Note: the PDK is modified. The flow below ran on IHP SG13G2 with a modified .lib file, in which the cells' delays, pin capacitances and power were randomly rescaled. The results are therefore not those of the original IHP SG13G2. The other PDK files (.lef, .gds, wire RC) are unchanged.

===== src/rtl/alu_addsub_seq.sv =====
// Multi-cycle signed adder/subtractor: adds CHUNK bits per cycle, LSB first, with
// valid/ready handshakes, optional saturation and OF/COUT/ZERO/NEG flags.
module alu_addsub_seq #(
    parameter int WIDTH  = 6,
    parameter int CHUNK  = 2,
    parameter int SAT_EN = 1
) (
    input  logic             CLK,
    input  logic             RST_N,
    input  logic             IN_VALID,
    output logic             IN_READY,
    input  logic             SEL,
    input  logic             SAT,
    input  logic [WIDTH-1:0] A,
    input  logic [WIDTH-1:0] B,
    output logic             OUT_VALID,
    input  logic             OUT_READY,
    output logic [WIDTH-1:0] Y,
    output logic             OF,
    output logic             COUT,
    output logic             ZERO,
    output logic             NEG
);

    localparam int NCHUNK = WIDTH / CHUNK;
    localparam int CW     = (NCHUNK > 1) ? $clog2(NCHUNK) : 1;
    localparam logic [CW-1:0]    LAST   = CW'(NCHUNK - 1);
    localparam logic             SAT_ON = (SAT_EN != 0);
    localparam logic [WIDTH-1:0] Y_MAX  = {1'b0, {(WIDTH-1){1'b1}}};
    localparam logic [WIDTH-1:0] Y_MIN  = {1'b1, {(WIDTH-1){1'b0}}};

    typedef enum logic [1:0] {
        ST_IDLE = 2'd0,
        ST_BUSY = 2'd1,
        ST_DONE = 2'd2
    } state_t;

    state_t            state_r;
    state_t            state_next_s;
    logic [WIDTH-1:0]  a_r;
    logic [WIDTH-1:0]  bn_r;
    logic [WIDTH-1:0]  sum_r;
    logic              carry_r;
    logic              sat_r;
    logic [CW-1:0]     cnt_r;
    logic [WIDTH-1:0]  y_r;
    logic              of_r;
    logic              cout_r;
    logic              zero_r;
    logic              neg_r;

    int                idx_s;
    logic [CHUNK:0]    slice_sum_s;
    logic [WIDTH-1:0]  sum_next_s;
    logic [WIDTH-1:0]  y_final_s;
    logic              of_s;
    logic              last_s;

    function automatic logic signed_overflow(input logic a_msb, input logic bn_msb,
                                             input logic s_msb);
        return (~a_msb & ~bn_msb & s_msb) | (a_msb & bn_msb & ~s_msb);
    endfunction

    // One chunk of the ripple sum, merged into the partial sum, plus final result selection
    always_comb begin
        idx_s       = int'(cnt_r) * CHUNK;
        slice_sum_s = {1'b0, a_r[idx_s +: CHUNK]} + {1'b0, bn_r[idx_s +: CHUNK]}
                      + {{CHUNK{1'b0}}, carry_r};
        sum_next_s  = sum_r;
        sum_next_s[idx_s +: CHUNK] = slice_sum_s[CHUNK-1:0];
        of_s        = signed_overflow(a_r[WIDTH-1], bn_r[WIDTH-1], sum_next_s[WIDTH-1]);
        last_s      = (cnt_r == LAST);
        if (sat_r && of_s) begin
            y_final_s = a_r[WIDTH-1] ? Y_MIN : Y_MAX;
        end else begin
            y_final_s = sum_next_s;
        end
    end

    // Next-state logic
    always_comb begin
        state_next_s = state_r;
        case (state_r)
            ST_IDLE: begin
                if (IN_VALID) begin
                    state_next_s = ST_BUSY;
                end else begin
                    state_next_s = ST_IDLE;
                end
            end
            ST_BUSY: begin
                if (last_s) begin
                    state_next_s = ST_DONE;
                end else begin
                    state_next_s = ST_BUSY;
                end
            end
            ST_DONE: begin
                if (OUT_READY) begin
                    state_next_s = ST_IDLE;
                end else begin
                    state_next_s = ST_DONE;
                end
            end
            default: state_next_s = ST_IDLE;
        endcase
    end

    // State register
    always_ff @(posedge CLK) begin
        if (!RST_N) begin
            state_r <= ST_IDLE;
        end else begin
            state_r <= state_next_s;
        end
    end

    // Operand capture, per-chunk accumulation and result/flag registers
    always_ff @(posedge CLK) begin
        if (!RST_N) begin
            a_r     <= '0;
            bn_r    <= '0;
            sum_r   <= '0;
            carry_r <= 1'b0;
            sat_r   <= 1'b0;
            cnt_r   <= '0;
            y_r     <= '0;
            of_r    <= 1'b0;
            cout_r  <= 1'b0;
            zero_r  <= 1'b0;
            neg_r   <= 1'b0;
        end else begin
            case (state_r)
                ST_IDLE: begin
                    if (IN_VALID) begin
                        a_r     <= A;
                        bn_r    <= SEL ? ~B : B;
                        carry_r <= SEL;
                        sat_r   <= SAT & SAT_ON;
                        sum_r   <= '0;
                        cnt_r   <= '0;
                    end
                end
                ST_BUSY: begin
                    sum_r   <= sum_next_s;
                    carry_r <= slice_sum_s[CHUNK];
                    cnt_r   <= cnt_r + CW'(1);
                    if (last_s) begin
                        y_r    <= y_final_s;
                        of_r   <= of_s;
                        cout_r <= slice_sum_s[CHUNK];
                        zero_r <= (y_final_s == '0);
                        neg_r  <= y_final_s[WIDTH-1];
                    end
                end
                default: begin
                    cnt_r <= cnt_r;
                end
            endcase
        end
    end

    // Ready is gated by reset so no operation can be offered while the block is held
    assign IN_READY  = RST_N & (state_r == ST_IDLE);
    assign OUT_VALID = (state_r == ST_DONE);
    assign Y         = y_r;
    assign OF        = of_r;
    assign COUT      = cout_r;
    assign ZERO      = zero_r;
    assign NEG       = neg_r;

endmodule


===== config.mk =====
export PLATFORM = ihp-sg13g2
export DESIGN_NAME = alu_addsub_seq
export DESIGN_NICKNAME = d
export VERILOG_FILES = /design/src/rtl/alu_addsub_seq.sv
export SDC_FILE = /design/constraint.sdc
export NUM_CORES = 1
export LEC_CHECK = 0
export ABC_AREA = 1
export BUFFER_PORTS_ARGS = -buffer_cell sg13g2_buf_2
export CAP_MARGIN = 0
export CORE_MARGIN = 20
export CORE_UTILIZATION = 60
export CTS_CLUSTER_DIAMETER = 80
export DETAILED_ROUTE_END_ITERATION = 6
export LIB_FILES = /design/modified/sg13g2_stdcell_typ_1p20V_25C.lib
export PLACE_DENSITY = 0.91
export SETUP_SLACK_MARGIN = 0.4
export SKIP_CTS_REPAIR_TIMING = 1
export SLEW_MARGIN = 20
export SYNTH_ARGS = -nofsm -noshare
export SYNTH_HDL_FRONTEND = slang
export SYNTH_SLANG_ARGS = --single-unit

===== constraint.sdc =====
create_clock -name CLK -period 2.6 [get_ports CLK]
set_input_delay 0.13 -clock CLK [delete_from_list [all_inputs] [get_ports CLK]]
set_output_delay 0.13 -clock CLK [all_outputs]
set_load 0.005 [all_outputs]

===== ihp-sg13g2_excerpts/config.mk =====
# From ihp-sg13g2/config.mk (excerpt)
# A value set with ?= is a default, which the design's own settings replace.
export DONT_USE_CELLS += \
sg13g2_lgcp_1 \
sg13g2_sighold \
sg13g2_slgcp_1 \
sg13g2_dfrbp_2
export CORE_MARGIN ?= 17.5
export PLACE_DENSITY ?= 0.65
export MIN_ROUTING_LAYER    ?= Metal2
export MAX_ROUTING_LAYER    ?= Metal5

===== ihp-sg13g2_excerpts/tech.lef =====
# From ihp-sg13g2/lef/sg13g2_tech.lef (excerpt)
LAYER Metal1
  TYPE ROUTING ;
  DIRECTION HORIZONTAL ;
  PITCH 0.42 ;
  WIDTH 0.16 ;
END Metal1
LAYER Metal2
  TYPE ROUTING ;
  DIRECTION VERTICAL ;
  PITCH 0.48 ;
  WIDTH 0.20 ;
END Metal2
LAYER Metal3
  TYPE ROUTING ;
  DIRECTION HORIZONTAL ;
  PITCH 0.42 ;
  WIDTH 0.20 ;
END Metal3
LAYER Metal4
  TYPE ROUTING ;
  DIRECTION VERTICAL ;
  PITCH 0.48 ;
  WIDTH 0.20 ;
END Metal4
LAYER Metal5
  TYPE ROUTING ;
  DIRECTION HORIZONTAL ;
  PITCH 0.42 ;
  WIDTH 0.20 ;
END Metal5
# From ihp-sg13g2/lef/sg13g2_stdcell.lef (excerpt)
SITE CoreSite
  CLASS CORE ;
  SIZE 0.48 BY 3.78 ;
END CoreSite

===== ihp-sg13g2_excerpts/setRC.tcl =====
# From ihp-sg13g2/setRC.tcl (excerpt)
# kohm/um and pF/um, for estimates until the routed wires are extracted.
set_layer_rc -layer Metal2 -resistance 2.53519E-03 -capacitance 1.69121E-04
set_layer_rc -layer Metal3 -resistance 1.54329E-03 -capacitance 1.82832E-04
set_layer_rc -layer Metal4 -resistance 6.31424E-04 -capacitance 1.66454E-04
set_layer_rc -layer Metal5 -resistance 6.84051E-04 -capacitance 8.57431E-05
set_wire_rc -signal -resistance 2.07259E-03 -capacitance 1.73072E-04
set_wire_rc -clock -resistance 2.48603E-03 -capacitance 1.44812E-04

===== ihp-sg13g2_excerpts/modified/cells.lib =====
/* modified .lib: these are not the original PDK's values */
/* Excerpt of the modified library that the flow read. It holds, for a selection of cell families,
   the type with the most instances after synthesis (run 1). It also covers part of the worst setup
   path after layout (run 1). Delay tables are given for some arcs of that path, cut to the rows and
   columns near its slews and loads. Where several tables fit an arc's edges, the slowest sets its
   delay; tables that set no delay on this path are left out. Further tables are examples, with
   their first few index points only. Other cells, attributes and tables are omitted. */
/* /design/modified/sg13g2_stdcell_typ_1p20V_25C.lib (modified) */
library (sg13g2_stdcell_typ_1p20V_25C) {
  delay_model : table_lookup;
  capacitive_load_unit (1,pf);
  leakage_power_unit : "1pW";
  time_unit : "1ns";
  voltage_unit : "1V";
  nom_voltage : 1.2;
  power_lut_template (POWER_7x7ds1) {
    variable_1 : input_transition_time;
    variable_2 : total_output_net_capacitance;
  }
  lu_table_template (TIMING_DELAY_7x7ds1) {
    variable_1 : input_net_transition;
    variable_2 : total_output_net_capacitance;
  }
  power_lut_template (passive_POWER_7x1ds1) {
    variable_1 : input_transition_time;
  }
  cell (sg13g2_a21oi_1) {
    area : 9.072;
    cell_leakage_power : 145.386;
    pin (Y) {
      direction : "output";
      function : "!((A1*A2)+B1)";
      max_capacitance : 0.3;
      internal_power () {
        related_pin : "B1";
        rise_power (POWER_7x7ds1) {
          index_1 ("0.0186, 0.0966");
          index_2 ("0.001, 0.0234, 0.039");
          values ( \
            "0.00332922, 0.00399347, 0.00393219", \
            "0.00324097, 0.00362402, 0.00369532" \
          );
        }
      }
    }
    pin (A1) {
      direction : "input";
      capacitance : 0.00229058;
    }
    pin (A2) {
      direction : "input";
      capacitance : 0.00231761;
    }
    pin (B1) {
      direction : "input";
      capacitance : 0.0021875;
    }
  }
  cell (sg13g2_a21oi_2) {
    area : 14.5152;
    pin (Y) {
      direction : "output";
      function : "!((A1*A2)+B1)";
      max_capacitance : 0.6;
      timing () {
        related_pin : "A1";
        timing_sense : negative_unate;
        timing_type : combinational;
        cell_rise (TIMING_DELAY_7x7ds1) {
          index_1 ("0.0186, 0.0966, 0.174");
          index_2 ("0.001, 0.0468, 0.078");
          values ( \
            "0.0426892, 0.17852, 0.269002", \
            "0.0672979, 0.210893, 0.301835", \
            "0.0802396, 0.238021, 0.330107" \
          );
        }
      }
    }
    pin (A1) {
      direction : "input";
      capacitance : 0.00441791;
    }
    pin (A2) {
      direction : "input";
      capacitance : 0.00462101;
    }
    pin (B1) {
      direction : "input";
      capacitance : 0.00428648;
    }
  }
  cell (sg13g2_buf_1) {
    area : 7.2576;
    cell_leakage_power : 133.484;
    pin (X) {
      direction : "output";
      function : "A";
      max_capacitance : 0.3;
      timing () {
        related_pin : "A";
        timing_sense : positive_unate;
        timing_type : combinational;
        cell_fall (TIMING_DELAY_7x7ds1) {
          index_1 ("0.0186, 0.0966");
          index_2 ("0.0234, 0.039");
          values ( \
            "0.106812, 0.141346", \
            "0.140715, 0.175314" \
          );
        }
      }
    }
    pin (A) {
      direction : "input";
      capacitance : 0.00181071;
    }
  }
  cell (sg13g2_dfrbpq_1) {
    area : 48.9888;
    cell_leakage_power : 546.252;
    pin (Q) {
      direction : "output";
      function : "IQ";
      max_capacitance : 0.3;
      timing () {
        related_pin : "CLK";
        timing_sense : non_unate;
        timing_type : rising_edge;
        cell_rise (TIMING_DELAY_7x7ds1) {
          index_1 ("0.0186, 0.0966");
          index_2 ("0.001, 0.0234, 0.039");
          values ( \
            "0.181322, 0.257005, 0.307252", \
            "0.224904, 0.301254, 0.351635" \
          );
        }
      }
    }
    pin (CLK) {
      direction : "input";
      capacitance : 0.00221574;
      internal_power () {
        rise_power (passive_POWER_7x1ds1) {
          index_1 ("0.0186, 0.0966, 0.174");
          values ( \
            "0.010384, 0.0100209, 0.0100457" \
          );
        }
      }
    }
    pin (D) {
      direction : "input";
      capacitance : 0.0011357;
    }
    pin (RESET_B) {
      direction : "input";
      capacitance : 0.00406933;
    }
    ff (IQ,IQN) {
      clear : "RESET_B'";
      clocked_on : "CLK";
      next_state : "D";
    }
  }
  cell (sg13g2_inv_1) {
    area : 5.4432;
    cell_leakage_power : 88.2045;
    pin (Y) {
      direction : "output";
      function : "!(A)";
      max_capacitance : 0.3;
      timing () {
        related_pin : "A";
        timing_sense : negative_unate;
        timing_type : combinational;
        cell_rise (TIMING_DELAY_7x7ds1) {
          index_1 ("0.0186, 0.0966, 0.174");
          index_2 ("0.001, 0.0234");
          values ( \
            "0.020976, 0.0865948", \
            "0.0406301, 0.129927", \
            "0.0504485, 0.164251" \
          );
        }
      }
    }
    pin (A) {
      direction : "input";
      capacitance : 0.00192119;
    }
  }
  cell (sg13g2_nand2_1) {
    area : 7.2576;
    cell_leakage_power : 131.618;
    pin (Y) {
      direction : "output";
      function : "!(A*B)";
      max_capacitance : 0.3;
      internal_power () {
        related_pin : "B";
        rise_power (POWER_7x7ds1) {
          index_1 ("0.0186, 0.0966, 0.174");
          index_2 ("0.001, 0.0234");
          values ( \
            "0.00268541, 0.00288852", \
            "0.0024754, 0.00270112", \
            "0.00263556, 0.00261622" \
          );
        }
      }
    }
    pin (A) {
      direction : "input";
      capacitance : 0.00199129;
    }
    pin (B) {
      direction : "input";
      capacitance : 0.0020549;
    }
  }
  cell (sg13g2_nand3_1) {
    area : 9.072;
    pin (Y) {
      direction : "output";
      function : "!(A*B*C)";
      max_capacitance : 0.3;
      timing () {
        related_pin : "A";
        timing_sense : negative_unate;
        timing_type : combinational;
        cell_fall (TIMING_DELAY_7x7ds1) {
          index_1 ("0.0186, 0.0966, 0.174");
          index_2 ("0.001, 0.0234");
          values ( \
            "0.0513976, 0.210884", \
            "0.0812221, 0.253985", \
            "0.100191, 0.295225" \
          );
        }
      }
      timing () {
        related_pin : "C";
        timing_sense : negative_unate;
        timing_type : combinational;
        cell_fall (TIMING_DELAY_7x7ds1) {
          index_1 ("0.0186, 0.0966");
          index_2 ("0.001, 0.0234, 0.039");
          values ( \
            "0.0668668, 0.22524, 0.333968", \
            "0.0969847, 0.261803, 0.371113" \
          );
        }
      }
    }
    pin (A) {
      direction : "input";
      capacitance : 0.00198704;
    }
    pin (B) {
      direction : "input";
      capacitance : 0.00207655;
    }
    pin (C) {
      direction : "input";
      capacitance : 0.00205563;
    }
  }
  cell (sg13g2_nor2_1) {
    area : 7.2576;
    cell_leakage_power : 106.142;
    pin (Y) {
      direction : "output";
      function : "!(A+B)";
      max_capacitance : 0.3;
    }
    pin (A) {
      direction : "input";
      capacitance : 0.00264539;
    }
    pin (B) {
      direction : "input";
      capacitance : 0.00253958;
    }
  }
  cell (sg13g2_nor2_2) {
    area : 10.8864;
    pin (Y) {
      direction : "output";
      function : "!(A+B)";
      max_capacitance : 0.3;
      timing () {
        related_pin : "A";
        timing_sense : negative_unate;
        timing_type : combinational;
        cell_rise (TIMING_DELAY_7x7ds1) {
          index_1 ("0.0186, 0.0966");
          index_2 ("0.001, 0.0234");
          values ( \
            "0.0409704, 0.110451", \
            "0.0652372, 0.142374" \
          );
        }
      }
    }
    pin (A) {
      direction : "input";
      capacitance : 0.00504889;
    }
    pin (B) {
      direction : "input";
      capacitance : 0.00487576;
    }
  }
  cell (sg13g2_o21ai_1) {
    area : 9.072;
    cell_leakage_power : 173.497;
    pin (Y) {
      direction : "output";
      function : "!((A1+A2)*B1)";
      max_capacitance : 0.3;
      timing () {
        related_pin : "A1";
        timing_sense : negative_unate;
        timing_type : combinational;
        cell_rise (TIMING_DELAY_7x7ds1) {
          index_1 ("0.0186, 0.0966, 0.174");
          index_2 ("0.001, 0.0234");
          values ( \
            "0.106278, 0.355567", \
            "0.151604, 0.407091", \
            "0.181076, 0.451186" \
          );
        }
      }
    }
    pin (A1) {
      direction : "input";
      capacitance : 0.00249495;
    }
    pin (A2) {
      direction : "input";
      capacitance : 0.00247204;
    }
    pin (B1) {
      direction : "input";
      capacitance : 0.00237513;
    }
  }
  cell (sg13g2_tiehi) {
    area : 7.2576;
    cell_leakage_power : 108.003;
    pin (L_HI) {
      direction : "output";
      function : "1";
    }
  }
  cell (sg13g2_xnor2_1) {
    area : 14.5152;
    pin (Y) {
      direction : "output";
      function : "!(A^B)";
      max_capacitance : 0.3;
      timing () {
        related_pin : "B";
        timing_sense : positive_unate;
        timing_type : combinational;
        when : "A";
        cell_fall (TIMING_DELAY_7x7ds1) {
          index_1 ("0.0966, 0.174");
          index_2 ("0.001, 0.0234");
          values ( \
            "0.100839, 0.191692", \
            "0.121006, 0.212981" \
          );
        }
      }
    }
    pin (A) {
      direction : "input";
      capacitance : 0.00387904;
    }
    pin (B) {
      direction : "input";
      capacitance : 0.00351093;
    }
  }
  cell (sg13g2_xor2_1) {
    area : 14.5152;
    cell_leakage_power : 343.76;
    pin (X) {
      direction : "output";
      function : "(A^B)";
      max_capacitance : 0.3;
    }
    pin (A) {
      direction : "input";
      capacitance : 0.00396424;
    }
    pin (B) {
      direction : "input";
      capacitance : 0.00354357;
    }
  }
}

# results with the modified .lib
# --- Yosys cells after proc, flatten, opt, wreduce, memory -nomap -nowiden ---
# Cells that the tools add are included.
word_totals:
  reg_bits: 34
op_classes:
  shift: 4
  n_reduce_logical: 7
  n_eq_ne: 4
  addsub: 4
  muxes: 14
  bitwise: 10
ops:
  columns: ["operator", "count"]
  rows:
  - ["$neg A3 Y33", 1]
  - ["$shift A2 B33 Y6 const A", 1]
  - ["$shiftx A2 B33 Y6", 1]
  - ["$mux W6", 4]
  - ["$pmux W6 S2", 1]
  - ["$shiftx A6 B4 Y2", 2]
  - ["$bwmux W6", 1]
  - ["$logic_not A6 Y1", 1]
  - ["$mux W2", 3]
  - ["$not A6 Y6", 1]
  - ["$pmux W2 S3", 1]
  - ["$reduce_and A2 Y1", 3]
  - ["$and A1 B1 Y1", 5]
  - ["$eq A2 B2 Y1 const B", 2]
  - ["$pmux W2 S2", 1]
  - ["$add A2 B2 Y3", 1]
  - ["$add A3 B1 Y3", 1]
  - ["$not A1 Y1", 3]
  - ["$add A2 B1 Y2 const B", 1]
  - ["$eq A2 B1 Y1 const B", 1]
  - ["$logic_not A2 Y1", 1]
  - ["$mux W1", 2]
  - ["$ne A2 B2 Y1 const B", 1]
  - ["$pmux W1 S2", 1]
  - ["3 further kinds", 3]

# --- Logic depth before layout (Yosys ltp) ---
# Gate-level depths: netlist (run 1).
depth:
  word_depth: 11
  ltp_mapped: 15
  depth_no_buf: 15

# --- Worst setup path before layout (run 1) ---
# Ideal clock, no wire load.
synth_path:
  path_type: "reg-to-reg"
  from: "register cnt_r[0]"
  to: "register zero_r (netlist: ZERO)"
  setup_ns: 0.143
  synth_period_minus_slack_ns: 1.416
  n_path_buf: 2
  path_stages_with_launch: 15
  slack_ns: 1.184
  required_time_ns: 2.457
  arrival_ns: 1.274
  cell_sequence: "dfrbpq_1 -> buf_16 -> nor2_2 -> buf_8 -> nand2_2 -> nand3_1 -> xnor2_1 -> xor2_1 -> nand2_2 -> nand3_1 -> a21oi_2 -> nor2_2 -> nor2_2 -> nand2_2 -> a21oi_2"
synth_via:
  elab_chain_cells: 11
  elab_cells_between_ends: 17
synth_lines:
  columns: ["item", "line", "rtl"]
  rows:
  - ["from (decl)", "45", "logic [CW-1:0] cnt_r;"]
  - ["from (signal assigned)", "147", "cnt_r <= cnt_r + CW'(1);"]
  - ["from (signal assigned)", "157", "cnt_r <= cnt_r;"]
  - ["$shiftx A6 B4 Y2", "67", "slice_sum_s = {1'b0, a_r[idx_s +: CHUNK]} + {1'b0, bn_r[idx_s +: CHUNK]}"]
  - ["$add A2 B2 Y3", "67", null]
  - ["$add A3 B1 Y3", "68", "+ {{CHUNK{1'b0}}, carry_r};"]
  - ["$shiftx A2 B33 Y6", "70", "sum_next_s[idx_s +: CHUNK] = slice_sum_s[CHUNK-1:0];"]
  - ["$bwmux W6", "70", null]
  - ["$not A1 Y1", "61", "return (~a_msb & ~bn_msb & s_msb) | (a_msb & bn_msb & ~s_msb);"]
  - ["$and A1 B1 Y1", "61", null]
  - ["$or A1 B1 Y1", "61", null]
  - ["$logic_and A1 B1 Y1", "73", "if (sat_r && of_s) begin"]
  - ["$mux W6", "73", null]
  - ["$logic_not A6 Y1", "152", "zero_r <= (y_final_s == '0);"]
  - ["to (signal assigned)", "152", null]
  - ["to (decl)", "49", "logic zero_r;"]
# Parallel ways exist; a longest one is shown, timed or not.
# A chain may end at the register's enable or synchronous reset.

# --- Worst setup path in the final report (run 1) ---
# Ends and elaborated chain as after synthesis.

# --- The excerpt's cells in the synthesized netlist (run 1) ---
synth_cell_usage:
  columns: ["lib_cell", "count", "total_area_um2"]
  rows:
  - ["a21oi_1", 34, 308.4]
  - ["dfrbpq_1", 33, 1616.6]
  - ["inv_1", 31, 168.7]
  - ["nand2_1", 30, 217.7]
  - ["o21ai_1", 23, 208.7]
  - ["nor2_1", 14, 101.6]
  - ["xor2_1", 7, 101.6]
  - ["nand3_1", 7, 63.5]
  - ["buf_1", 6, 43.5]
  - ["nor2_2", 5, 54.4]
  - ["a21oi_2", 4, 58.1]
  - ["xnor2_1", 3, 43.5]
  - ["tiehi", 1, 7.3]
  - ["other types (12)", 30, 364.5]
  - ["total", 228, 3358.3]

# --- Slew, load and delay along the final worst setup path (run 1) ---
# With extracted wires. A load is pins plus wire; the timer also models wire resistance, so a delay can differ from the table's value at that load.
layout_path_start:
  path_type: "reg-to-reg"
  launch_clk_at_ns: 0.2087
layout_arcs:
  columns: ["lib_cell", "arc", "edge_in_out", "wire_delay_in_ns", "input_transition_ns", "load_cap_pF", "cell_delay_ns", "t_out_ns"]
  rows:
  - ["dfrbpq_1", "CLK->Q", "rise->rise", 0.0000, 0.0371, 0.0109, 0.2251, 0.4338]
  - ["buf_1", "A->X", "rise->rise", 0.0000, 0.0620, 0.0298, 0.1505, 0.5844]
  - ["nor2_2", "A->Y", "rise->fall", 0.0002, 0.1262, 0.0151, 0.0880, 0.6727]
  - ["buf_1", "A->X", "fall->fall", 0.0001, 0.0562, 0.0307, 0.1390, 0.8118]
  - ["nand2_2", "A->Y", "fall->rise", 0.0004, 0.0999, 0.0051, 0.0556, 0.8678]
  - ["nand3_1", "C->Y", "rise->fall", 0.0001, 0.0425, 0.0095, 0.1369, 1.0048]
  - ["xnor2_1", "B->Y", "fall->fall", 0.0001, 0.1186, 0.0122, 0.1520, 1.1569]
  - ["xor2_1", "A->X", "fall->fall", 0.0000, 0.0900, 0.0083, 0.1305, 1.2874]
  - ["nand2_2", "A->Y", "fall->rise", 0.0000, 0.0747, 0.0101, 0.0588, 1.3463]
  - ["nand3_1", "A->Y", "rise->fall", 0.0001, 0.0555, 0.0094, 0.1278, 1.4742]
  - ["a21oi_2", "A1->Y", "fall->rise", 0.0001, 0.1192, 0.0147, 0.1153, 1.5895]
  - ["nor2_2", "B->Y", "rise->fall", 0.0001, 0.0902, 0.0085, 0.0549, 1.6445]
  - ["nor2_2", "A->Y", "fall->rise", 0.0000, 0.0572, 0.0056, 0.0679, 1.7125]
  - ["nand2_2", "B->Y", "rise->fall", 0.0000, 0.0507, 0.0083, 0.0702, 1.7828]
  - ["a21oi_2", "A1->Y", "fall->rise", 0.0001, 0.0539, 0.0052, 0.0666, 1.8495]
layout_path_end:
  arrival_ns: 1.8496
  required_time_ns: 2.6641
  slack_ns: 0.8145

# results with the modified .lib
==> results of run 1 <==
-- worst max path at each step --
stage | start | end | slack [ns]
2_1_floorplan | cnt_r[0] | ZERO | 1.18
3_3_place_gp | cnt_r[0] | ZERO | 1.00
3_5_place_dp | cnt_r[0] | ZERO | 0.88
4_1_cts | cnt_r[0] | ZERO | 0.84
5_1_grt | cnt_r[0] | ZERO | 0.66
6_report | cnt_r[0] | ZERO | 0.81
-- cell type report --
type                    instances  area, sq um  share of cell area [%]
inverters                      33          183                    4.57
tie cells                      33          240                    5.98
multi-input cells             152         1420                    35.5
clock buffers                  16          194                    4.84
flip-flops and latches         33         1620                    40.3
repair buffers                 41          350                    8.74
-- synthesized netlist by cell type, drive strengths merged --
cell type | number | area, sq um
a21o | 1 | 12.7
nor3 | 4 | 43.5
tiehi | 1 | 7.26
dlygate4sd2 | 1 | 14.5
o21ai | 23 | 209
inv | 33 | 183
xor2 | 7 | 102
nand2 | 38 | 305
nor2b | 4 | 43.5
buf | 8 | 112
a21oi | 38 | 367
dfrbpq | 33 | 1620
nand3 | 7 | 63.5
xnor2 | 3 | 43.5
nor2 | 19 | 156
a22oi | 4 | 43.4
nand2b | 4 | 36.3
-- registers in the layout, summed over array words and instances, names as in the netlist --
signal,cells
OF,1
sat_r,1
COUT,1
bn_r,6
cnt_r,2
ZERO,1
carry_r,1
Y,6
a_r,6
sum_r,6
state_r,2
-- stage by stage --
stage / power (mW) / worst slack, ns
2_1_floorplan: 0.788 / 1.18
3_3_place_gp: 0.814 / 1.00
3_5_place_dp: 0.818 / 0.879
4_1_cts: 1.18 / 0.838
5_1_grt: 1.22 / 0.664
6_report: 1.18 / 0.814
-- cell families (layout without fill, tap and decap cells) --
group,Yosys count,in the layout
simple gates,76,76
compound gates,66,66
buf+inv,42,90
flops,33,33
xor+xnor,10,10
other cells,1,33
-- per-layer routing --
| metal | part of all wire, % | vias to the layer above | GRT usage [%] |
|---|---|---|---|
| Metal5 | 0 | - | 0 |
| Metal4 | 3.0 | 0 | 0 |
| Metal3 | 39 | 51 | 9.92 |
| Metal2 | 57 | 702 | 19.4 |
| Metal1 | - | 886 | - |
-- worst register-to-register path: stages, from the launching register on --
cell and delay (ns):
dfrbpq_1 0.23, buf_1 0.15, nor2_2 0.09, buf_1 0.14
nand2_2 0.06, nand3_1 0.14, xnor2_1 0.15, xor2_1 0.13
nand2_2 0.06, nand3_1 0.13, a21oi_2 0.12, nor2_2 0.06
nor2_2 0.07, nand2_2 0.07, a21oi_2 0.07
-- power by group through the flow --
| stage | Sequential (mW) | Clock, mW | Combinational, mW |
|---|---|---|---|
| 2_1_floorplan | 0.687 | 0 | 0.101 |
| 3_3_place_gp | 0.690 | 0 | 0.124 |
| 3_5_place_dp | 0.691 | 0 | 0.128 |
| 4_1_cts | 0.684 | 0.363 | 0.128 |
| 5_1_grt | 0.685 | 0.386 | 0.148 |
| 6_report | 0.684 | 0.361 | 0.131 |
==> summary.txt, run 1 <==
Worst setup path
  – Reg2reg start: cnt_r[0]
  – Delay-heaviest family, CP: simple AND/OR/NAND/NOR gates
  – R2r setup slk: 0.81 ns
  – CP Data Arrival Time: roughly 1.9 ns
  – CP max FO: 8
  – R2R depth: 14
  – Slowest cell on the critical path: dfrbpq_1
  – CP startpoint kind: flop
  – Crit Reg-Reg Endpoint: ZERO
  – CP required: between 2 and 3 ns
  – WP depth: 14
  – Critical path buffers and inverters: 2
  – CP Capture Type: flop
  – CP Cell Sequence: buf_1 -> nor2_2 -> buf_1 -> nand2_2 -> nand3_1 -> xnor2_1 -> xor2_1 -> nand2_2 -> nand3_1 -> a21oi_2 -> nor2_2 -> nor2_2 -> nand2_2 -> a21oi_2
  – Critical path's largest stage delay: ~0.23 ns
  – CP Class: flop to flop

Clock tree
  – Max clock buf depth: 2
  – Clock transition at path regs: roughly 0.04 ns
  – CTS Buf Count: 9
  – Clock sinks: 33
  – Root buffer cell: buf_4
  – # H-tree levels: 3
  – Worst-Skew Late Latency: 0.21 ns
  – CTS tree: done

STA
  – Final Skew: 0.00482 ns
  – Final hold violation count: 0
  – Slew @ Worst Pin: 0.196 ns
  – Setup TNS: 0 ns
  – FMAX: 0.560 GHz
  – Slew Viols, Final: 0
  – Crit path time final: between 1.5 and 2 ns
  – Fin Hold WS: approximately 0.14 ns
  – Pins over their fanout limit: 0
  – Setup violators final: 0
  – Slew margin rel.: between 90% and 100%
  – RSZ-0062 raised after global routing: false
  – Fin crit share: about 70%

Synth
  – Simple-Gate Fraction of Synth Area: 19.3%
  – Compound-Gate Fraction of Synth Area: a little under a fifth
  – Mapped cell area: ~0.0034 sq mm
  – Count of different cell masters after synthesis: 25
  – Yosys warns: 1
  – Seq cells post-synth: 33
  – Post-synthesis mux area share: 0%
  – Largest family of logic cells by synthesized area: simple AND/OR/NAND/NOR gates
  – Synth Instances: 228
  – XOR/XNOR share of the synthesized area: 4.32%
  – Synthesized area per cell: approximately 15 sq um
  – Post-synthesis sequential area ratio: around 48%

Pwr
  – Switching Share: between 15 and 20%
  – Net Sw Power: roughly 0.19 mW
  – PD cells: 293 mW/mm^2
  – Clock power share: a little under a third
  – Worst VDD drop: roughly 2.4 mV
  – Combinational Power Share: about 11%
  – Seq pwr share: roughly 58%
  – Pleak: between 150 and 200 nW
  – Int Pwr: a little under 1 mW

Floorplanning
  – Chip height: roughly 110 um
  – Chip Width: around 110 um
  – DIE AREA: 0.0132 sq mm
  – Row count: 19
  – N_taps: 0
  – Core footprint: roughly 0.0053 sq mm
  – I/O Pins: 30
  – Starting Density: a little over three fifths

Detailed routing
  – DRC errors left: 0
  – DR pass1 iterations: 4
  – DRT iter0 DRCs: 87
  – Wire length per cell: approximately 20 um
  – Final ANT Viol Nets: 0
  – WL Metal3: around 2400 um
  – Vias: 1639
  – Metal4 wire length: between 150 and 200 um
  – Drt total wl: between 6000 and 7000 um
  – WL Metal2: between 3000 and 4000 um
  – Via density per instance: around 5.3

Layout
  – Finished Core Util: 75.0%
  – Fin nets: around 320
  – Most frequent cells in the layout: 36 x buf_2, 34 x a21oi_1, 33 x dfrbpq_1, 33 x tiehi, 31 x inv_1
  – Design area: 0.00401 sq mm
  – Non-Filler Instances: 308
  – Area Overhead vs Synth: 19.3%
  – Commonest non-fill, non-tap cell in the layout: buf_2
  – Ant diodes: 0
  – Ratio of cells with drive above 1 in the final layout: about 22%
  – Fillers: 253

Min path
  – Hold Path Depth: 3
  – HP Start: OUT_READY
  – Sink of the worst hold path: state_r[1]
  – Hold Crit Class: input port to flop

Run
  – Max Cap Viol: 0

Global routing
  – Largest net degree at the start of global routing: 9
  – Grt total ovfl: 0
  – All-Layer GR Usage: under 10%
  – Vias in the first global route: roughly 1600
  – First-pass GRT wire length: slightly below 10000 um
  – Antenna violations before repair: 0

Placed design
  – Dpl hpwl: approximately 4800 um
  – Dpl cell area: around 0.0038 sq mm
  – IO Port Bufs: 29
  – GP Congestion: 0.511
  – Placed cell count: just under 300

Outcome
  – Outcome: finished clean
Power figures use the tool's default switching activity.
==> inputs of run 2 (changes only) <==
- CORE_UTILIZATION: 60 -> 57
- PLACE_DENSITY: 0.91 -> 0.87
- clock period: 2.6 -> 1.74 ns (I/O delays scaled with it)
# results with the modified .lib
==> run 2 against run 1 <==
Wire length rose by 1.5%. Maximum frequency rose by 10%. Count of clock-buffer cells in the layout did not move. Power rose by 52%. Setup slack got worse by 0.70 ns. Final cell count rose by 4.5%.
==> summary.txt, run 2 (synthesis results as in run 1) <==
Min path
  – Hold Crit Class: input port to flop

Worst setup path
  – CP Cell Sequence: buf_8 -> nor2b_2 -> nand2_2 -> nand3_1 -> xnor2_1 -> xor2_1 -> nand2_2 -> nand3_1 -> a21oi_2 -> nor2_2 -> nor2_2 -> nand2_2 -> a21oi_2
  – CP Data Arrival Time: 1.69 ns (-0.16 ns)
  – CP required: 1.81 ns (-0.85 ns)
  – Critical Path Most Common Cell: nand2_2
  – CP Class: flop to flop
  – CP max FO: 6 (-2)
  – Delay-heaviest family, CP: simple AND/OR/NAND/NOR gates
  – Critical path buffers and inverters: 1 (-1)
  – CP Capture Type: flop
  – Slowest cell on the critical path: dfrbpq_2
  – CP startpoint kind: flop
  – Critical path's largest stage delay: 0.25 ns (+0.02 ns)

Floorplanning
  – Chip Width: 117 um (+1.7%)
  – Chip height: 117 um (+1.7%)
  – Core footprint: 0.00548 sq mm (+2.6%)
  – DIE AREA: 0.0136 sq mm (+3.4%)
  – Starting Density: 61.3% (-1.6 points)
  – Row count: 19 (unchanged)
  – I/O Pins: 30 (unchanged)
  – N_taps: 0 (unchanged)

Detailed routing
  – DRT iter0 DRCs: 118 (+36%)
  – Vias: 1691 (+3.2%)
  – Drt total wl: 6130 um (+1.5%)
  – Final ANT Viol Nets: 0 (unchanged)
  – Via density per instance: 5.25 (-1.3%)
  – DRC errors left: 0 (unchanged)
  – Wire length per cell: 19.0 um (-2.9%)
  – DR pass1 iterations: 4 (unchanged)

STA
  – Fin crit share: 93.2% (+24 points)
  – Slew margin rel.: 92.3% (+0.095 points)
  – Crit path time final: 1.62 ns (-0.165 ns)
  – FMAX: 0.617 GHz (+10%)
  – Final worst slack: 0.119 ns (-0.695 ns)
  – Setup violators final: 0 (unchanged)
  – RSZ-0062 raised after global routing: true
  – Final Skew: 0.00522 ns (+0.000391 ns)
  – Slew @ Worst Pin: 0.193 ns (-0.00239 ns)
  – Fin Hold WS: 0.109 ns (-0.0315 ns)
  – Setup TNS: 0 ns (unchanged)
  – Final hold violation count: 0 (unchanged)
  – Pins over their fanout limit: 0 (unchanged)
  – Slew Viols, Final: 0 (unchanged)

Layout
  – Non-Filler Instances: 322 (+4.5%)
  – Ant diodes: 0 (unchanged)
  – Commonest non-fill, non-tap cell in the layout: buf_2
  – Multi-input gate area: 0.00148 sq mm (+3.7%)
  – Area Overhead vs Synth: 24.9%
  – Design area: 0.00419 sq mm (+4.6%)
  – Finished Core Util: 76.5% (+1.5 points)
  – Fillers: 270 (+6.7%)
  – Ratio of cells with drive above 1 in the final layout: 26.7% (+5.0 points)
  – Register area: 0.00162 sq mm (+0.22%)
  – Most frequent cells in the layout: 39 x buf_2, 33 x tiehi, 31 x dfrbpq_1, 31 x a21oi_1, 30 x inv_1
  – Fin nets: 335 (+4.4%)

Placed design
  – Pre-CTS setup slack: 0.119 ns (-0.760 ns)
  – Dpl hpwl: 4500 um (-6.2%)
  – IO Port Bufs: 29 (unchanged)
  – Placed cell count: 291 (-0.34%)
  – Dpl cell area: 0.00381 sq mm (about the same)
  – GP Congestion: 0.502 (-1.9%)

Global routing
  – Antenna violations before repair: 0 (unchanged)
  – Grt total ovfl: 0 (unchanged)
  – First-pass GRT wire length: 9170 um (-7.1%)
  – Vias in the first global route: 1575 (+0.19%)
  – Largest net degree at the start of global routing: 9 (unchanged)
  – All-Layer GR Usage: 6.00% (-1.0 points)

Run
  – Max Cap Viol: 0 (unchanged)

Pwr
  – Pleak: 155 nW (-5.1%)
  – Worst VDD drop: 6.61 mV (+180%)
  – Tot Pwr: 1.78 mW (+52%)
  – PD cells: 425 mW/mm^2 (+45%)

Clock tree
  – Worst-Skew Late Latency: 0.21 ns (about the same)
  – Root buffer cell: buf_4
  – Clock transition at path regs: 0.04 ns (about the same)
  – # H-tree levels: 3 (unchanged)
  – CTS Buf Count: 9 (unchanged)
  – Max clock buf depth: 2 (unchanged)
  – Clock sinks: 33 (unchanged)
  – CTS tree: done

Outcome
  – Outcome: finished clean
run 2: cell count changes in the layout (fill, tap and decap cells not counted), moves of 2 or more:
cell / change
dfrbpq_1: -2
dfrbpq_2: +2
a21oi_2: +3
nand2_1: -6
nand2_2: +6
buf_2: +3
a21oi_1: -3
buf_1: +10
run 2: path summary, 6_finish.rpt:
| kind | from | end | slack (ns) | cells past startpoint |
|---|---|---|---|---|
| min | OUT_READY | state_r[1] | 0.11 | 3 |
| max | cnt_r[0] | ZERO | 0.12 | 13 |
| max reg2reg | cnt_r[0] | ZERO | 0.12 | 13 |
| min reg2reg | bn_r[0] | bn_r[0] | 0.31 | 2 |
run 2: area by class of cell:
| class | count | area share [%] |
|---|---|---|
| sequential | 33 | 38.6 |
| multi-input combinational | 152 | 35.2 |
| timing repair buffer | 55 | 11.3 |
| tie | 33 | 5.71 |
| clock buffer | 16 | 4.63 |
| inverter | 33 | 4.50 |
run 2: power by group:
part	total (mW)	switching, mW	internal [mW]
registers	1.02	0.0151	1.01
logic	0.235	0.116	0.119
clock network	0.523	0.152	0.371
total	1.78	0.283	1.50
run 2: metal layers:
metal	routed length, um	vias up	global-route usage, %
Metal1	-	912	-
Metal2	3280	715	15.6
Metal3	2520	64	9.24
Metal4	326	0	0
Metal5	0	-	0
run 2: tightest hold or removal path: cells and delay by family:
| kind | cells | cell delay, ns |
|---|---|---|
| and+or+nand+nor | 1 | 0.07 |
| AOI/OAI and AO/OA | 1 | 0.07 |
| buffers and inverters | 1 | 0.05 |
==> inputs of run 3 (changes only) <==
- ABC_AREA: 1 -> unset
# results with the modified .lib
==> run 3 against run 2 <==
Clock power fell by 8.0%. Synthesized area is 1.7% higher. Setup slack gained 0.081 ns. Maximum frequency increased by 5.2%. Global-route usage rose by 0.32 points. Non-clock buffer count fell by 5. Via count down 0.89%. Wire length grew 1.3%. Count of clock-buffer cells in the layout stayed put. Clock skew increased by 0.00077 ns. Critical path depth is 5 lower. Critical path type unchanged. Largest power group unchanged.
==> summary.txt, run 3 <==
Min path
  – HP Start: A[2]
  – Sink of the worst hold path: a_r[2]
  – Hold Path Depth: 3 (unchanged)
  – Hold Crit Class: input port to flop

Global routing
  – Largest net degree at the start of global routing: 9 (unchanged)
  – Vias in the first global route: 1645 (+4.4%)
  – All-Layer GR Usage: 6.32% (+0.32 points)
  – Antenna violations before repair: 0 (unchanged)
  – First-pass GRT wire length: 9620 um (+4.9%)
  – Grt total ovfl: 0 (unchanged)

Worst setup path
  – CP startpoint kind: flop
  – Crit Reg-Reg Endpoint: ZERO
  – CP Class: flop to flop
  – CP Capture Type: flop
  – Critical path's largest stage delay: 0.25 ns (about the same)
  – CP required: 1.79 ns (-0.02 ns)
  – Slowest cell on the critical path: dfrbpq_2
  – R2R depth: 8 (-5)
  – CP max FO: 8 (+2)
  – Reg2reg start: cnt_r[1]
  – R2r setup slk: 0.20 ns (+0.08 ns)
  – CP Cell Sequence: mux2_1 -> a22oi_1 -> a221oi_1 -> xnor2_1 -> buf_8 -> nor2_2 -> or4_1 -> o21ai_1
  – CP Data Arrival Time: 1.59 ns (-0.10 ns)

Run
  – Max Cap Viol: 0 (unchanged)

Layout
  – Multi-input gate area: 0.00164 sq mm (+11%)
  – Commonest non-fill, non-tap cell in the layout: nor2_1
  – Area Overhead vs Synth: 19.8%
  – Most frequent cells in the layout: 33 x nor2_1, 32 x tiehi, 31 x buf_2
  – Register area: 0.00157 sq mm (-3.0%)
  – Ant diodes: 0 (unchanged)
  – Ratio of cells with drive above 1 in the final layout: 18.9% (-7.8 points)
  – Fin nets: 315 (-6.0%)
  – Fillers: 260 (-3.7%)

STA
  – Final Skew: 0.00599 ns (+0.000771 ns)
  – Slew margin rel.: 91.1% (-1.2 points)
  – Slew @ Worst Pin: 0.224 ns (+0.0302 ns)
  – RSZ-0062 raised after global routing: true
  – Fin crit share: 88.5% (-4.6 points)
  – Crit path time final: 1.54 ns (-0.0808 ns)
  – Final hold violation count: 0 (unchanged)
  – Pins over their fanout limit: 0 (unchanged)
  – Setup violators final: 0 (unchanged)
  – FMAX: 0.649 GHz (+5.2%)
  – Slew Viols, Final: 0 (unchanged)
  – Fin Hold WS: 0.0536 ns (-0.0559 ns)
  – Setup TNS: 0 ns (unchanged)

Outcome
  – Outcome: finished clean

Pwr
  – Worst VDD drop: 4.86 mV (-27%)
  – Tot Pwr: 1.65 mW (-7.2%)
  – PD cells: 404 mW/mm^2 (-4.9%)
  – Pleak: 175 nW (+13%)

Synth
  – Post-synthesis sequential area ratio: 45.9% (-2.2 points)
  – Top-count cell post-synth: nor2_1
  – Synth Instances: 218 (-4.4%)
  – Yosys warns: 1 (unchanged)
  – Count of different cell masters after synthesis: 30 (+20%)
  – Top cell type's share of synthesized area: 45.9% (-2.2 points)
  – Most used DFF post-synth: dfrbpq_1
  – Synthesized area per cell: 15.7 sq um (+6.3%)
  – Most area-consuming cells after synthesis: dfrbpq_1 46%, nor2_1 7.4%, a21oi_1 5.6%
  – Most common library cells after synthesis: 35 x nor2_1, 32 x dfrbpq_1, 25 x nand2_1, 21 x a21oi_1, 17 x o21ai_1
  – Seq cells post-synth: 32 (-3.0%)
  – Mapped cell area: 0.00341 sq mm (+1.7%)
  – Synth area leader: dfrbpq_1

Floorplanning
  – Starting Density: 61.9% (+0.64 points)
  – N_taps: 0 (unchanged)
  – I/O Pins: 30 (unchanged)
  – Core footprint: 0.00552 sq mm (+0.63%)
  – DIE AREA: 0.0138 sq mm (+1.1%)
  – Chip height: 117 um (+0.55%)
  – Chip Width: 117 um (+0.55%)
  – Row count: 19 (unchanged)

Detailed routing
  – DRT iter0 DRCs: 78 (-34%)
  – DRC errors left: 0 (unchanged)
  – Via density per instance: 5.55 (+5.7%)
  – Drt total wl: 6210 um (+1.3%)
  – DR pass1 iterations: 4 (unchanged)
  – Wire length per cell: 20.6 um (+8.0%)
  – Vias: 1676 (-0.89%)
  – Final ANT Viol Nets: 0 (unchanged)

Clock tree
  – Max clock buf depth: 2 (unchanged)
  – CTS tree: done
  – # H-tree levels: 3 (unchanged)
  – Root buffer cell: buf_4
  – Worst-Skew Late Latency: 0.21 ns (about the same)
  – Clock sinks: 32 (-3.0%)
  – Clock transition at path regs: 0.03 ns (about the same)
  – CTS Buf Count: 9 (unchanged)

Placed design
  – IO Port Bufs: 29 (unchanged)
  – GP Congestion: 0.493 (-1.8%)
  – Dpl hpwl: 4800 um (+6.6%)
[run 3: cell types whose count changed in the layout (fill, tap and decap cells not counted), sizes merged, moves of 6 or more]
cell / previous run / this run
nand3: 7 / 1
mux2: 0 / 8
xnor2: 3 / 10
nand2: 38 / 26
nor2: 19 / 36
nor3: 4 / 11
a21oi: 38 / 23
xor2: 7 / 0
inv: 33 / 5
and2: 0 / 7
o21ai: 23 / 17
[run 3: layout make-up]
type / count / share of cell area [%]
tie cells: 32 / 5.68
flip-flops and latches: 32 / 38.4
repair buffers: 50 / 10.6
multi-input cells: 167 / 40.1
inverters: 5 / 0.754
clock buffers: 16 / 4.44
[run 3: how the worst max path moves through the flow]
stage              from   end  slack (ns)  cells past startpoint
2_1_floorplan  cnt_r[1]  ZERO        0.26                      9
3_3_place_gp   cnt_r[1]  ZERO        0.13                      7
3_5_place_dp   cnt_r[0]  ZERO        0.07                      8
4_1_cts        cnt_r[0]  ZERO        0.05                      8
5_1_grt        cnt_r[1]  ZERO        0.09                      8
6_report       cnt_r[1]  ZERO        0.20                      8
[run 3: routing by layer]
metal | track usage [%] | wire, um | vias up
Metal3 | 9.15 | 2540 | 59
Metal5 | 0 | 0 | -
Metal1 | - | - | 893
Metal4 | 0.240 | 338 | 0
Metal2 | 16.9 | 3330 | 724
[run 3: critical path: cells and delay by family (launching register included)]
| kind | cells | cell delay (ns) |
|---|---|---|
| xor gates and xnor gates | 1 | 0.15 |
| and+or+nand+nor | 2 | 0.28 |
| buffers and inverters | 1 | 0.11 |
| DFF | 1 | 0.25 |
| AOI/OAI and AO/OA | 3 | 0.41 |
| muxes | 1 | 0.19 |
[run 3: power breakdown]
group | switching (mW) | internal, mW | total, mW
Sequential | 0.0137 | 0.969 | 0.983
Clock | 0.154 | 0.327 | 0.481
Combinational | 0.0858 | 0.104 | 0.190
Total | 0.253 | 1.40 | 1.65
[run 3: cell families (layout without fill, tap and decap cells)]
family / count (synthesis) / after routing / synth area share (%)
AOI/OAI and AO/OA: 52 / 52 / 15.0
buffers and inverters: 18 / 71 / 6.22
muxes: 8 / 8 / 4.25
and+or+nand+nor: 97 / 97 / 24.1
other: 1 / 32 / 0.213
DFF: 32 / 32 / 45.9
xor gates and xnor gates: 10 / 10 / 4.25
[run 3: metrics by stage]
stage | cell area (sq um) | instances | util, % | worst slack (ns)
detailed placement | 3830 | 280 | 69.5 | 0.0718
global route | 4090 | 302 | 74.1 | 0.0858
floorplan | 3640 | 249 | - | 0.262
global placement | 3830 | 280 | 69.5 | 0.132
finish | 4090 | 302 | 74.1 | 0.200
CTS | 4010 | 296 | 72.8 | 0.0520
